### config.mk
export PLATFORM = asap7
export DESIGN_NAME = sram_ctrl
export DESIGN_NICKNAME = d
export VERILOG_FILES = /design/src/rtl/sram_ctrl.sv
export SDC_FILE = /design/constraint.sdc
export NUM_CORES = 1
export LEC_CHECK = 0
export BUFFER_PORTS_ARGS = -buffer_cell BUFx2_ASAP7_75t_R
export CORE_UTILIZATION = 51
export CORNER = TC
export CTS_BUF_LIST = BUFx16f_ASAP7_75t_R
export CTS_CLUSTER_SIZE = 8
export DETAILED_ROUTE_END_ITERATION = 10
export GPL_ROUTABILITY_DRIVEN = 0
export HOLD_SLACK_MARGIN = 6.0
export PLACE_DENSITY = 0.91
export SYNTH_ARGS = -nofsm -noshare
export SYNTH_HDL_FRONTEND = slang
export SYNTH_SLANG_ARGS = --single-unit
### constraint.sdc
# times in ps, capacitances in fF
create_clock -name clk -period 280 [get_ports clk]
set_clock_uncertainty 10 [all_clocks]
set_input_delay 70 -clock clk [delete_from_list [all_inputs] [get_ports clk]]
set_output_delay 70 -clock clk [all_outputs]
set_load 2 [all_outputs]
### src/rtl/sram_ctrl.sv
// Sequencer for a single-port SRAM macro: latches one request, drives word line,
// byte select and data for three cycles, fires one access strobe, returns masked read data.
//
// state   | meaning
// IDLE    | ready for a request; array lines quiet
// SETUP   | word line, byte select and write data settle on the array
// PULSE   | one-cycle read or write strobe
// CAPTURE | array output settles; sampled at the end of this cycle
// RESP    | one-cycle completion pulse with masked read data
module sram_ctrl #(
  parameter int ADDR_W = 6
) (
  input  logic                     clk,
  input  logic                     rst,
  input  logic                     req_valid,
  output logic                     req_ready,
  input  logic                     req_we,
  input  logic [ADDR_W-1:0]        req_addr,
  input  logic [3:0]               req_be,
  input  logic [31:0]              req_wdata,
  output logic                     resp_valid,
  output logic [31:0]              resp_rdata,
  output logic [(1<<ADDR_W)-1:0]   wl,
  output logic [3:0]               byte_sel,
  output logic [31:0]              arr_datain,
  input  logic [31:0]              arr_dataout,
  output logic                     read_pulse,
  output logic                     write_pulse
);

  localparam int DEPTH = 1 << ADDR_W;
  localparam logic [DEPTH-1:0] WL_ONE = {{(DEPTH-1){1'b0}}, 1'b1};

  typedef enum logic [2:0] {
    IDLE,
    SETUP,
    PULSE,
    CAPTURE,
    RESP
  } state_t;

  state_t     state;
  logic       we_q;
  logic [3:0] be_q;

  function automatic logic [31:0] be_mask(input logic [3:0] be);
    return {{8{be[3]}}, {8{be[2]}}, {8{be[1]}}, {8{be[0]}}};
  endfunction

  assign req_ready = (state == IDLE) && !rst;

  // wl and arr_datain double as the latched address and write data.
  always_ff @(posedge clk) begin
    if (rst) begin
      state       <= IDLE;
      we_q        <= 1'b0;
      be_q        <= 4'd0;
      wl          <= '0;
      byte_sel    <= 4'd0;
      arr_datain  <= 32'd0;
      read_pulse  <= 1'b0;
      write_pulse <= 1'b0;
      resp_valid  <= 1'b0;
      resp_rdata  <= 32'd0;
    end else begin
      read_pulse  <= 1'b0;
      write_pulse <= 1'b0;
      resp_valid  <= 1'b0;
      resp_rdata  <= 32'd0;
      case (state)
        IDLE: begin
          if (req_valid) begin
            we_q <= req_we;
            be_q <= req_be;
            if (req_be != 4'd0) begin
              state      <= SETUP;
              wl         <= WL_ONE << req_addr;
              byte_sel   <= req_be;
              arr_datain <= req_wdata;
            end else begin
              state      <= RESP;
              resp_valid <= 1'b1;
            end
          end
        end
        SETUP: begin
          state       <= PULSE;
          write_pulse <= we_q;
          read_pulse  <= !we_q;
        end
        PULSE: begin
          state <= CAPTURE;
        end
        CAPTURE: begin
          state      <= RESP;
          resp_valid <= 1'b1;
          resp_rdata <= we_q ? 32'd0 : (arr_dataout & be_mask(be_q));
          wl         <= '0;
          byte_sel   <= 4'd0;
        end
        RESP: begin
          state <= IDLE;
        end
        default: begin
          state <= IDLE;
        end
      endcase
    end
  end

endmodule

==> metrics.csv, run 1 <==
stage,metric,value,unit
finish,nFillCells,719,
place,port_buffers,213,
detailed_routing,firstDrtPassIters,4,
detailed_routing,drt-vias-per-instance,6.68,
critical_path,critPathMaxStageDelay,56,ps
clocking,clock_sinks,143,
clocking,cts_max_level,4,
hold_path,worstHoldPathType,input port to register,
floorplan,die_h,14.5,um
global_route,grt_start_max_net_pins,58,
timing,hold_violations,0,
power,power_frac_comb,0.133,
floorplan,fp-row-count,46,
clocking,clk_latency,59,ps
yosys,synth_cell_types,24,
finish,diodes,0,
yosys,ys_seq_area_frac,0.520,
global_route,grt_pass1_vias,5832,
critical_path,r2r-start,state[2],
yosys,yosys_warnings,1,
floorplan,dieArea,211,um^2
critical_path,path_cells,BUFx3 > AND4x1 > BUFx6f > AOI221x1 > BUFx10 > AO32x1,
finish,layout_commonest_cell,BUFx2,
detailed_routing,wl_per_cell,1.97,um
power,p_clk_frac,0.442,
critical_path,reg2reg_slack,1,ps
yosys,synth_top_area_cell,DFFHQNx1,
critical_path,timing.rr.end,wl[59],
hold_path,min_path_cells,2,
clocking,cts_tree,built,
power,p_leak,102,nW
clocking,cts_buffer_depth,2,
floorplan,die_w,14.5,um
hold_path,min_from,arr_dataout[28],
detailed_routing,num_vias,6160,
power,max-vdd-ir-drop,5.68,mV
floorplan,start_util,0.517,
critical_path,critPathMaxFanout,57,
floorplan,core_area,155,um^2
power,power_switching,0.000373,W
power,swShare,0.242,
detailed_routing,first_iter_violations,153,
finish,nets,895,
yosys,synth_top_cell_area_share,0.520,
power,internal_power,0.00117,W
timing,final.period_utilization,0.995,
timing,slew_violations,0,
yosys,synth_area,80.1,um^2
detailed_routing,drc,0,
flow_run,cap_violations,0,
clocking,clock-root-buffer,BUFx16f,
critical_path,arrival,318,ps
timing,slew-limit-headroom,0.758,
critical_path,crit_path_end_kind,register,
critical_path,required,319,ps
yosys,synthTopCellsByArea,"DFFHQNx1 (52%), INVx1 (8.2%), AO32x1 (5.4%)",
critical_path,rr_worst_depth,6,
timing,rsz0062_at_grt,no,
yosys,synth_cells,591,
timing,max_freq,3590,MHz
timing,min_period,279,ps
yosys,syn_avg_cell_area,0.136,um^2
finish,mostFrequentLayoutCells,"BUFx2 (213), INVx1 (156), DFFHQNx1 (143)",
power,power_frac_seq,0.425,
finish,layout-area-overhead-vs-synth,30.9,%
hold_path,min_to,resp_rdata[28],
yosys,ys.flop_type,DFFHQNx1,
detailed_routing,drtAntennaViolNets,0,
detailed_routing,drt-total-wl,1810,um
critical_path,crit_path_top_delay_cell,DFFHQNx1,
global_route,grtUsageTotal,0.106,
critical_path,crit_path_start_kind,register,
timing,worst_slew_pin_slew,77.6,ps
power,p_per_area,14700,nW/um^2
place,placed_cells,884,
finish,final_cell_count_no_fill,922,
critical_path,critPathKind,register to register,
power,p_total,0.00155,W
yosys,synthArstFlopShare,0,
global_route,grt_pass1_wl,2850,um
floorplan,io_pins,214,
yosys,synth_nets,669,
place,hpwl,1360,um
global_route,grt_overflow,0,
timing,setup_violations,0,
clocking,clk_pin_slew,11,ps
status,outcome,finished clean,
clocking,cts_buffers,17,
critical_path,crit_start,state[2],
finish,drive_above_1_share,0.469,
yosys,ys_seq_elements,143,
## cell usage after synthesis, types with 6 or more instances
cell type,instances
BUFx2,29
AOI21x1,8
AOI221x1,8
AO21x1,40
NAND2x1,6
INVx1,151
AND3x1,16
AO22x2,20
AND5x1,12
AO32x1,37
AND2x2,44
BUFx3,7
DFFHQNx1,143
OA211x2,33
AND4x1,6
OR2x2,11
## how the worst max path moves through the flow
stage | endpoint | slack (ps) | depth (start not counted)
2_1_floorplan | wl[12] | 16 | 6
3_3_place_gp | wl[11] | 1 | 5
3_5_place_dp | wl[58] | -2 | 5
4_1_cts | req_ready | 4 | 4
5_1_grt | req_ready | 0.2 | 3
6_report | wl[59] | 1 | 6
## cells by family after synthesis
family                 synth area share
buffers and inverters             0.122
AO/OA/AOI/OAI                     0.236
flip-flops                        0.520
AND/OR/NAND/NOR                   0.120
XOR/XNOR                        0.00200
## metrics by stage
stage | hold slack [ps] | setup WS, ps | setup TNS, ps | instance area (um^2) | util
6_report | 21.5 | 1.44 | 0 | 105 | 0.677
5_1_grt | 19.5 | 0.195 | 0 | 105 | 0.677
4_1_cts | 20.4 | 3.93 | 0 | 105 | 0.676
3_5_place_dp | 53.9 | -2.04 | -20.3 | 97.9 | 0.632
3_3_place_gp | 53.1 | 1.02 | 0 | 97.9 | 0.632
2_1_floorplan | 54.3 | 16.4 | 0 | 80.1 | -
## worst max-delay path: cells and delay by family, from the launching register on
kind,cells,cell delay (ps)
simple gates,1,34
flops,1,56
buf+inv,3,89
compound gates,2,67
## sequential cells by signal, summed over array words and instances, names as in the netlist
signal and count:
arr_datain 32, be_q 4, byte_sel 4, read_pulse 1, resp_rdata 32, resp_valid 1, state 3, we_q 1
wl 64, write_pulse 1
## area by class of cell
type	instances	area [um^2]	area share
multi-input cells	258	28.7	0.274
repair buffers	246	18.9	0.180
inverters	151	6.62	0.0631
clock buffers	17	5.45	0.0520
well taps	92	2.68	0.0256
flip-flops and latches	143	41.7	0.398
clock inverters	15	0.831	0.00792
## metal layers
metal,GRT usage,up-vias,routed length [um]
M2,0.208,3106,583
M6,0,0,0
M1,-,2422,-
M5,0.0478,0,120
M3,0.203,499,834
M7,0,-,0
M4,0.0648,133,274
## power groups by stage
stage	clock (W)	combinational, W	sequential (W)
floorplan	0	0.000140	0.000671
global placement	0	0.000198	0.000670
detailed placement	0	0.000200	0.000671
CTS	0.000686	0.000204	0.000656
global route	0.000710	0.000215	0.000656
finish	0.000683	0.000206	0.000656
## what timing repair did
action / in CTS / in global routing
pin swaps: 0 / 1
gates resized for setup: 4 / 2
endpoints found under the setup margin: 1 / 2
hold buffers: 0 / 0
setup buffers: 4 / 1
gates cloned: 1 / 0
endpoints found under the hold margin: 0 / 0
Note: power is estimated with default switching activity, not from simulation.
==> run 2: changes to the inputs <==
--- a/config.mk
+++ b/config.mk
@@ -5,15 +5,16 @@
 export SDC_FILE = /design/constraint.sdc
 export NUM_CORES = 1
 export LEC_CHECK = 0
+export ABC_AREA = 1
 export BUFFER_PORTS_ARGS = -buffer_cell BUFx2_ASAP7_75t_R
-export CORE_UTILIZATION = 51
+export CORE_UTILIZATION = 53
 export CORNER = TC
 export CTS_BUF_LIST = BUFx16f_ASAP7_75t_R
 export CTS_CLUSTER_SIZE = 8
 export DETAILED_ROUTE_END_ITERATION = 10
 export GPL_ROUTABILITY_DRIVEN = 0
 export HOLD_SLACK_MARGIN = 6.0
-export PLACE_DENSITY = 0.91
+export PLACE_DENSITY = 0.92
 export SYNTH_ARGS = -nofsm -noshare
 export SYNTH_HDL_FRONTEND = slang
 export SYNTH_SLANG_ARGS = --single-unit
==> run 2 against run 1 <==
  * The run now ends with slew limit unresolved
  * Critical path type is now register to output port
  * Combinational power up 75%
  * Largest cell class is now multi-input combinational cells
  * Die area is 11% higher
  * Hold slack worse by 4.4 ps
  * Routed wire length up 9.0%
  * Sequential share of layout area down 6.0 points
  * Largest power group unchanged
  * Synthesized cell count grew 24%
  * Design area increased by 18%
  * Via count grew 9.4%
  * Core utilization up 2.7 points
  * Power increased by 21%
  * Global-route usage is 0.55 points lower
==> metrics.csv, run 2 <==
stage,metric,value,unit,change
floorplan,die_h,15.3,um,+5.4%
power,internal_power,0.00127,W,+8.8%
finish,largestRegisters,"wl x64, arr_datain x32, resp_rdata x32",,
floorplan,die_w,15.3,um,+5.4%
finish,layout_commonest_cell,BUFx2,,
finish,final_cell_count_no_fill,1078,,+17%
critical_path,critPathKind,register to output port,,
finish,nFillCells,808,,+12%
clocking,clock_sinks,143,,unchanged
power,swShare,0.317,,+0.0753
place,port_buffers,213,,unchanged
critical_path,worstSetupEndpoint,req_ready,,
yosys,yosys_warnings,1,,unchanged
power,p_per_area,15100,nW/um^2,+2.4%
hold_path,worstHoldPathType,input port to register,,
detailed_routing,drt-vias-per-instance,6.25,,-6.4%
yosys,synth_nets,810,,+21%
clocking,clock-root-buffer,BUFx16f,,
yosys,synthTopCellsByArea,"DFFHQNx1 (44%), NAND2x1 (12%), AOI21x1 (8.2%)",,
detailed_routing,drc,0,,unchanged
finish,mostFrequentLayoutCells,"BUFx2 (212), INVx1 (153), DFFHQNx1 (143)",,
floorplan,fp-row-count,49,,+6.5%
clocking,cts_buffer_depth,2,,unchanged
critical_path,required,200,ps,-119 ps
place,pre_cts_ws,-2.91,ps,-0.876 ps
critical_path,reg2reg_slack,5,ps,+4 ps
clocking,clk_pin_slew,14,ps,+3 ps
timing,setup_violations,0,,unchanged
place,hpwl,1460,um,+7.1%
critical_path,critPathMaxFanout,2,,-96%
timing,finalSetupTns,0,ps,unchanged
detailed_routing,drtAntennaViolNets,0,,unchanged
detailed_routing,first_iter_violations,150,,-2.0%
clocking,cts_tree,built,,
yosys,synth_top_area_cell,DFFHQNx1,,
yosys,syn_avg_cell_area,0.128,um^2,-5.2%
timing,final.period_utilization,0.991,,-0.00406
finish,top_register,wl,,
place,placed_cells,1036,,+17%
global_route,grt_pass1_wl,3020,um,+5.7%
floorplan,io_pins,214,,unchanged
critical_path,rr_worst_depth,8,,+2
yosys,ys.flop_type,DFFHQNx1,,
critical_path,crit_start,state[2],,
finish,drive_above_1_share,0.318,,-0.150
status,violations,slew limit,,
timing,setup_slack,2.58,ps,+1.14 ps
status,outcome,"complete, but fails checks",,
timing,rsz0062_at_grt,yes,,
timing,slew_violations,21,,+21
power,max-vdd-ir-drop,6.33,mV,+12%
clocking,clk_latency,59,ps,about the same
clocking,postCtsHoldBufs,0,,unchanged
detailed_routing,drt-total-wl,1980,um,+9.0%
yosys,synthArstFlopShare,0,,unchanged
power,power_frac_seq,0.369,,-0.056
power,p_leak,112,nW,+11%
critical_path,crit_path_start_kind,register,,
yosys,ys_seq_elements,143,,unchanged
flow_run,cap_violations,0,,unchanged
critical_path,timing.rr.end,arr_datain[25],,
floorplan,core_area,176,um^2,+13%
timing,hold_violations,0,,unchanged
clocking,cts_buffers,17,,unchanged
timing,worst_slew_pin_slew,344,ps,+267 ps
yosys,synth_cell_types,21,,-13%
detailed_routing,wl_per_cell,1.83,um,-6.7%
finish,largest_reg_flops,64,,unchanged
finish,diodes,0,,unchanged
clocking,cts_max_level,4,,unchanged
yosys,synth_cells,732,,+24%
timing,max_freq,3600,MHz,+0.41%
detailed_routing,num_vias,6739,,+9.4%
timing,slew-limit-headroom,-0.0754,,-0.833
detailed_routing,firstDrtPassIters,3,,-1
power,power_frac_comb,0.193,,+0.060
yosys,synth_most_common_cell,INVx1,,
floorplan,start_util,0.535,,+0.0179
finish,nets,1045,,+17%
finish,utilization,0.704,,+0.0267
floorplan,dieArea,235,um^2,+11%
yosys,synth.top_cells.by_count,"INVx1 (153), DFFHQNx1 (143), NAND2x1 (130), AOI21x1 (66)",,
critical_path,r2r-start,state[2],,
hold_path,min_from,arr_dataout[11],,
global_route,grt_pass1_vias,6553,,+12%
yosys,ys_seq_area_frac,0.443,,-0.0770
global_route,grtUsageTotal,0.101,,-0.00551
global_route,grt_start_max_net_pins,98,,+69%
critical_path,crit_path_end_kind,output port,,
timing,hold_slack,17.1,ps,-4.43 ps
global_route,grt_overflow,0,,unchanged
power,power_switching,0.000591,W,+58%
finish,layout-area-overhead-vs-synth,31.5,%,
critical_path,arrival,197,ps,-121 ps
timing,min_period,277,ps,-1.14 ps
power,p_clk_frac,0.438,,-0.004
yosys,synth_top_cell_area_share,0.443,,-0.0770
yosys,synth_area,94.0,um^2,+17%
-- run 2: changes by cell type after synthesis, sizes merged, moves of 22 or more --
cell	change
AND2	-43
AND3	+39
AO21	-38
AO22	-22
AO32	-37
AOI21	+58
AOI211	+33
NAND2	+125
NOR2	+52
OA211	-33
-- run 2: worst min path at each step --
stage	to	slack, ps	cells after the start
CTS	resp_rdata[29]	16	2
detailed placement	arr_datain[27]	48	1
finish	resp_rdata[11]	17	2
global placement	arr_datain[0]	48	1
global route	resp_rdata[9]	15	2
floorplan	arr_datain[0]	46	1
-- run 2: layer usage --
| metal | vias to the layer above | routed length, um | track usage |
|---|---|---|---|
| M1 | 2713 | - | - |
| M6 | 0 | 0 | 0 |
| M3 | 365 | 950 | 0.204 |
| M2 | 3495 | 684 | 0.203 |
| M4 | 166 | 173 | 0.0371 |
| M5 | 0 | 169 | 0.0488 |
| M7 | - | 0 | 0 |
-- run 2: critical path, cell delays in order, from the launching register on --
cell and delay, ps:
DFFHQNx1 60, NAND2x2 26, NOR2x2 16, AND2x4 21, BUFx6f 16
-- run 2: layout make-up --
| class | instances | area [um^2] | area share |
|---|---|---|---|
| Inverter | 155 | 6.82 | 0.0552 |
| Sequential cell | 143 | 41.7 | 0.337 |
| Clock inverter | 15 | 3.63 | 0.0294 |
| Tap cell | 98 | 2.86 | 0.0231 |
| Multi-Input combinational cell | 390 | 42.1 | 0.340 |
| Clock buffer | 17 | 5.45 | 0.0441 |
| Timing Repair Buffer | 260 | 21.2 | 0.171 |
-- run 2: through the flow --
| step | cell area [um^2] | power [W] |
|---|---|---|
| after floorplan | 94.0 | 0.000939 |
| after global placement | 113 | 0.00103 |
| after detailed placement | 113 | 0.00103 |
| after CTS | 122 | 0.00185 |
| after global routing | 124 | 0.00191 |
| final | 124 | 0.00187 |
-- run 2: cells by family (layout without fill, tap and decap cells) --
kind of cell | Yosys count | count (layout) | share of synthesized area
simple gates | 274 | 274 | 0.281
buf+inv | 199 | 447 | 0.112
flops | 143 | 143 | 0.443
compound gates | 116 | 116 | 0.163
-- run 2: timing repair --
item	CTS	global route
pin swaps	2	9
setup endpoints to repair	1	55
resized for setup	3	12
gates cloned	0	2
setup buffers	2	6
-- run 2: power by group through the flow --
stage	Sequential (W)	Combinational [W]	Clock, W
2_1_floorplan	0.000702	0.000237	0
3_3_place_gp	0.000705	0.000326	0
3_5_place_dp	0.000705	0.000329	0
4_1_cts	0.000689	0.000338	0.000820
5_1_grt	0.000690	0.000376	0.000841
6_report	0.000689	0.000361	0.000816
==> run 3: changes to the inputs <==
==> constraint.sdc (replaced) <==
# times in ps, capacitances in fF
create_clock -name clk -period 280 [get_ports clk]
set_clock_uncertainty 10 [all_clocks]
set_input_delay 14 -clock clk [delete_from_list [all_inputs] [get_ports clk]]
set_output_delay 14 -clock clk [all_outputs]
set_load 2 [all_outputs]
==> run 3 against run 2 <==
  * The run ends with setup timing unresolved
  * Hold slack lost 6.0 ps
  * Core utilization grew 7.6 points
  * Critical path depth grew 3
  * Cell count grew 18%
  * Global-route usage grew 3.1 points
  * Critical endpoint is now arr_datain[1]
  * Design area grew 11%
  * Clock power grew 1%
  * Sequential share of layout area shrank 3.3 points
  * Routed wire length grew 36%
  * Worst setup slack lost 15 ps
  * Flip-flop and latch count is the same
==> metrics.csv, run 3 (same netlist as run 2, synthesis figures left out) <==
stage,metric,value,unit,change
clocking,clk_latency,61,ps,+2 ps
finish,layout_commonest_cell,BUFx2,,
detailed_routing,drt-total-wl,2690,um,+36%
critical_path,crit_buf_inv,3,,+2
place,placed_cell_area,112,um^2,-1.2%
floorplan,fp-row-count,49,,unchanged
detailed_routing,wl_per_cell,2.12,um,+16%
floorplan,core_area,176,um^2,unchanged
place,port_buffers,213,,unchanged
clocking,clock-root-buffer,BUFx16f,,
detailed_routing,first_iter_violations,193,,+29%
global_route,grt_pass1_wl,3870,um,+28%
clocking,cts_buffer_depth,2,,unchanged
floorplan,die_w,15.3,um,unchanged
power,max-vdd-ir-drop,7.44,mV,+17%
critical_path,cp_top_family,buffers and inverters,,
finish,design_area,137,um^2,+11%
critical_path,r2r-start,state[0],,
power,p_per_area,14000,nW/um^2,-7.4%
timing,slew_violations,0,,-100%
critical_path,reg2reg_slack,-13,ps,-18 ps
place,pre_cts_ws,13.2,ps,+16.1 ps
clocking,cts_max_level,4,,unchanged
detailed_routing,wl_m3,1440,um,+51%
finish,regArea,41.7,um^2,unchanged
finish,nets,1237,,+18%
finish,largest_reg_flops,64,,unchanged
finish,utilization,0.780,,+0.0761
detailed_routing,drt-vias-per-instance,6.30,,+0.76%
critical_path,crit_path_top_delay_cell,DFFHQNx1,,
timing,setup_violations,8,,+8
critical_path,critPathMaxStageDelay,68,ps,+7 ps
critical_path,crit_path_end_kind,register,,
detailed_routing,drtAntennaViolNets,0,,unchanged
clocking,cts_buffers,17,,unchanged
critical_path,critPathMaxFanout,71,,+69
critical_path,crit_path_start_kind,register,,
finish,largestRegisters,"wl x64, arr_datain x32, resp_rdata x32",,
timing,final.period_utilization,1.05,,+0.0544
critical_path,arrival,327,ps,+130 ps
floorplan,start_util,0.535,,unchanged
timing,slew-limit-headroom,0.617,,+0.693
finish,nFillCells,662,,-18%
detailed_routing,top_layer,M5,,
floorplan,die_h,15.3,um,unchanged
floorplan,dieArea,235,um^2,unchanged
global_route,grt_pass1_vias,7917,,+21%
timing,worst_slew_pin_slew,123,ps,-222 ps
timing,setup_slack,-12.7,ps,-15.2 ps
finish,layout-area-overhead-vs-synth,45.7,%,
timing,hold_slack,11.1,ps,-5.99 ps
status,violations,setup timing,,
clocking,clk_pin_slew,16,ps,+3 ps
critical_path,critPathKind,register to register,,
global_route,grtUsageTotal,0.132,,+0.0312
finish,mostFrequentLayoutCells,"BUFx2 (420), INVx1 (153), DFFHQNx1 (143)",,
global_route,grt_overflow,0,,unchanged
detailed_routing,drc,0,,unchanged
finish,drive_above_1_share,0.434,,+0.116
detailed_routing,m4_length,246,um,+42%
critical_path,crit_start,state[0],,
global_route,grt_start_max_net_pins,72,,-27%
power,p_total,0.00191,W,+2.6%
detailed_routing,num_vias,8000,,+19%
hold_path,min_from,req_be[0],,
clocking,clock_sinks,143,,unchanged
floorplan,io_pins,214,,unchanged
critical_path,path_cells,INVx3 > NOR3x2 > NAND2x2 > BUFx24 > NOR2x2 > AOI211x1 > BUFx2,,
clocking,cts_tree,built,,
hold_path,worstHoldPathType,input port to register,,
detailed_routing,firstDrtPassIters,4,,+1
timing,hold_violations,0,,unchanged
flow_run,cap_violations,0,,unchanged
power,p_leak,126,nW,+12%
finish,multi_input_area,42.3,um^2,+0.55%
status,outcome,"complete, but fails checks",,
detailed_routing,wl_m2,810,um,+18%
finish,top_register,wl,,
timing,min_period,293,ps,+15.2 ps
finish,diodes,0,,unchanged
timing,max_freq,3420,MHz,-5.2%
timing,rsz0062_at_grt,yes,,
critical_path,required,315,ps,+115 ps
place,hpwl,1430,um,-2.0%
-- run 3: changes by cell type in the layout (fill, tap and decap cells not counted), moves of 2 or more --
cell,before,now
NOR2x1,54,50
NOR2x2,3,7
BUFx12f,2,0
BUFx6f,11,7
BUFx3,29,20
BUFx2,212,420
BUFx4f,2,0
-- run 3: area by class of cell --
type                       count  share of cell area
multi-input combinational    390               0.309
sequential                   143               0.304
timing repair buffer         452               0.251
inverter                     155              0.0498
clock buffer                  17              0.0398
clock inverter                15              0.0253
tap                           98              0.0209
-- run 3: timing repair --
action / CTS / global route
setup buffers: 0 / 9
resized for setup: 0 / 14
hold buffers: 207 / 1
endpoints found under the hold margin: 77 / 3
endpoints found under the setup margin: 0 / 67
-- run 3: final timing paths --
check	cells after the start	end
max	7	arr_datain[1]
min	4	be_q[0]
max reg2reg	7	arr_datain[1]
min reg2reg	1	arr_datain[10]
-- run 3: worst min-delay path: stages --
cell and delay [ps]:
BUFx2 16, BUFx2 19, BUFx2 21, OA21x2 25
-- run 3: routing by layer --
metal,up-vias,global-route usage
M1,3097,-
M2,4129,0.244
M3,590,0.303
M4,184,0.0332
M5,0,0.0562
M6,0,0
M7,-,0
-- run 3: stage by stage --
| stage | cells | setup TNS, ps |
|---|---|---|
| after floorplan | 732 | 0 |
| after global placement | 1021 | 0 |
| after detailed placement | 1021 | 0 |
| after CTS | 1260 | 0 |
| after global routing | 1270 | -564 |
| final | 1270 | -28.4 |
-- run 3: power breakdown --
| group | leakage, nW | switching [W] | internal (W) |
|---|---|---|---|
| registers | 31.6 | 0.0000253 | 0.000666 |
| clock network | 11.6 | 0.000362 | 0.000465 |
| logic | 83.1 | 0.000237 | 0.000159 |
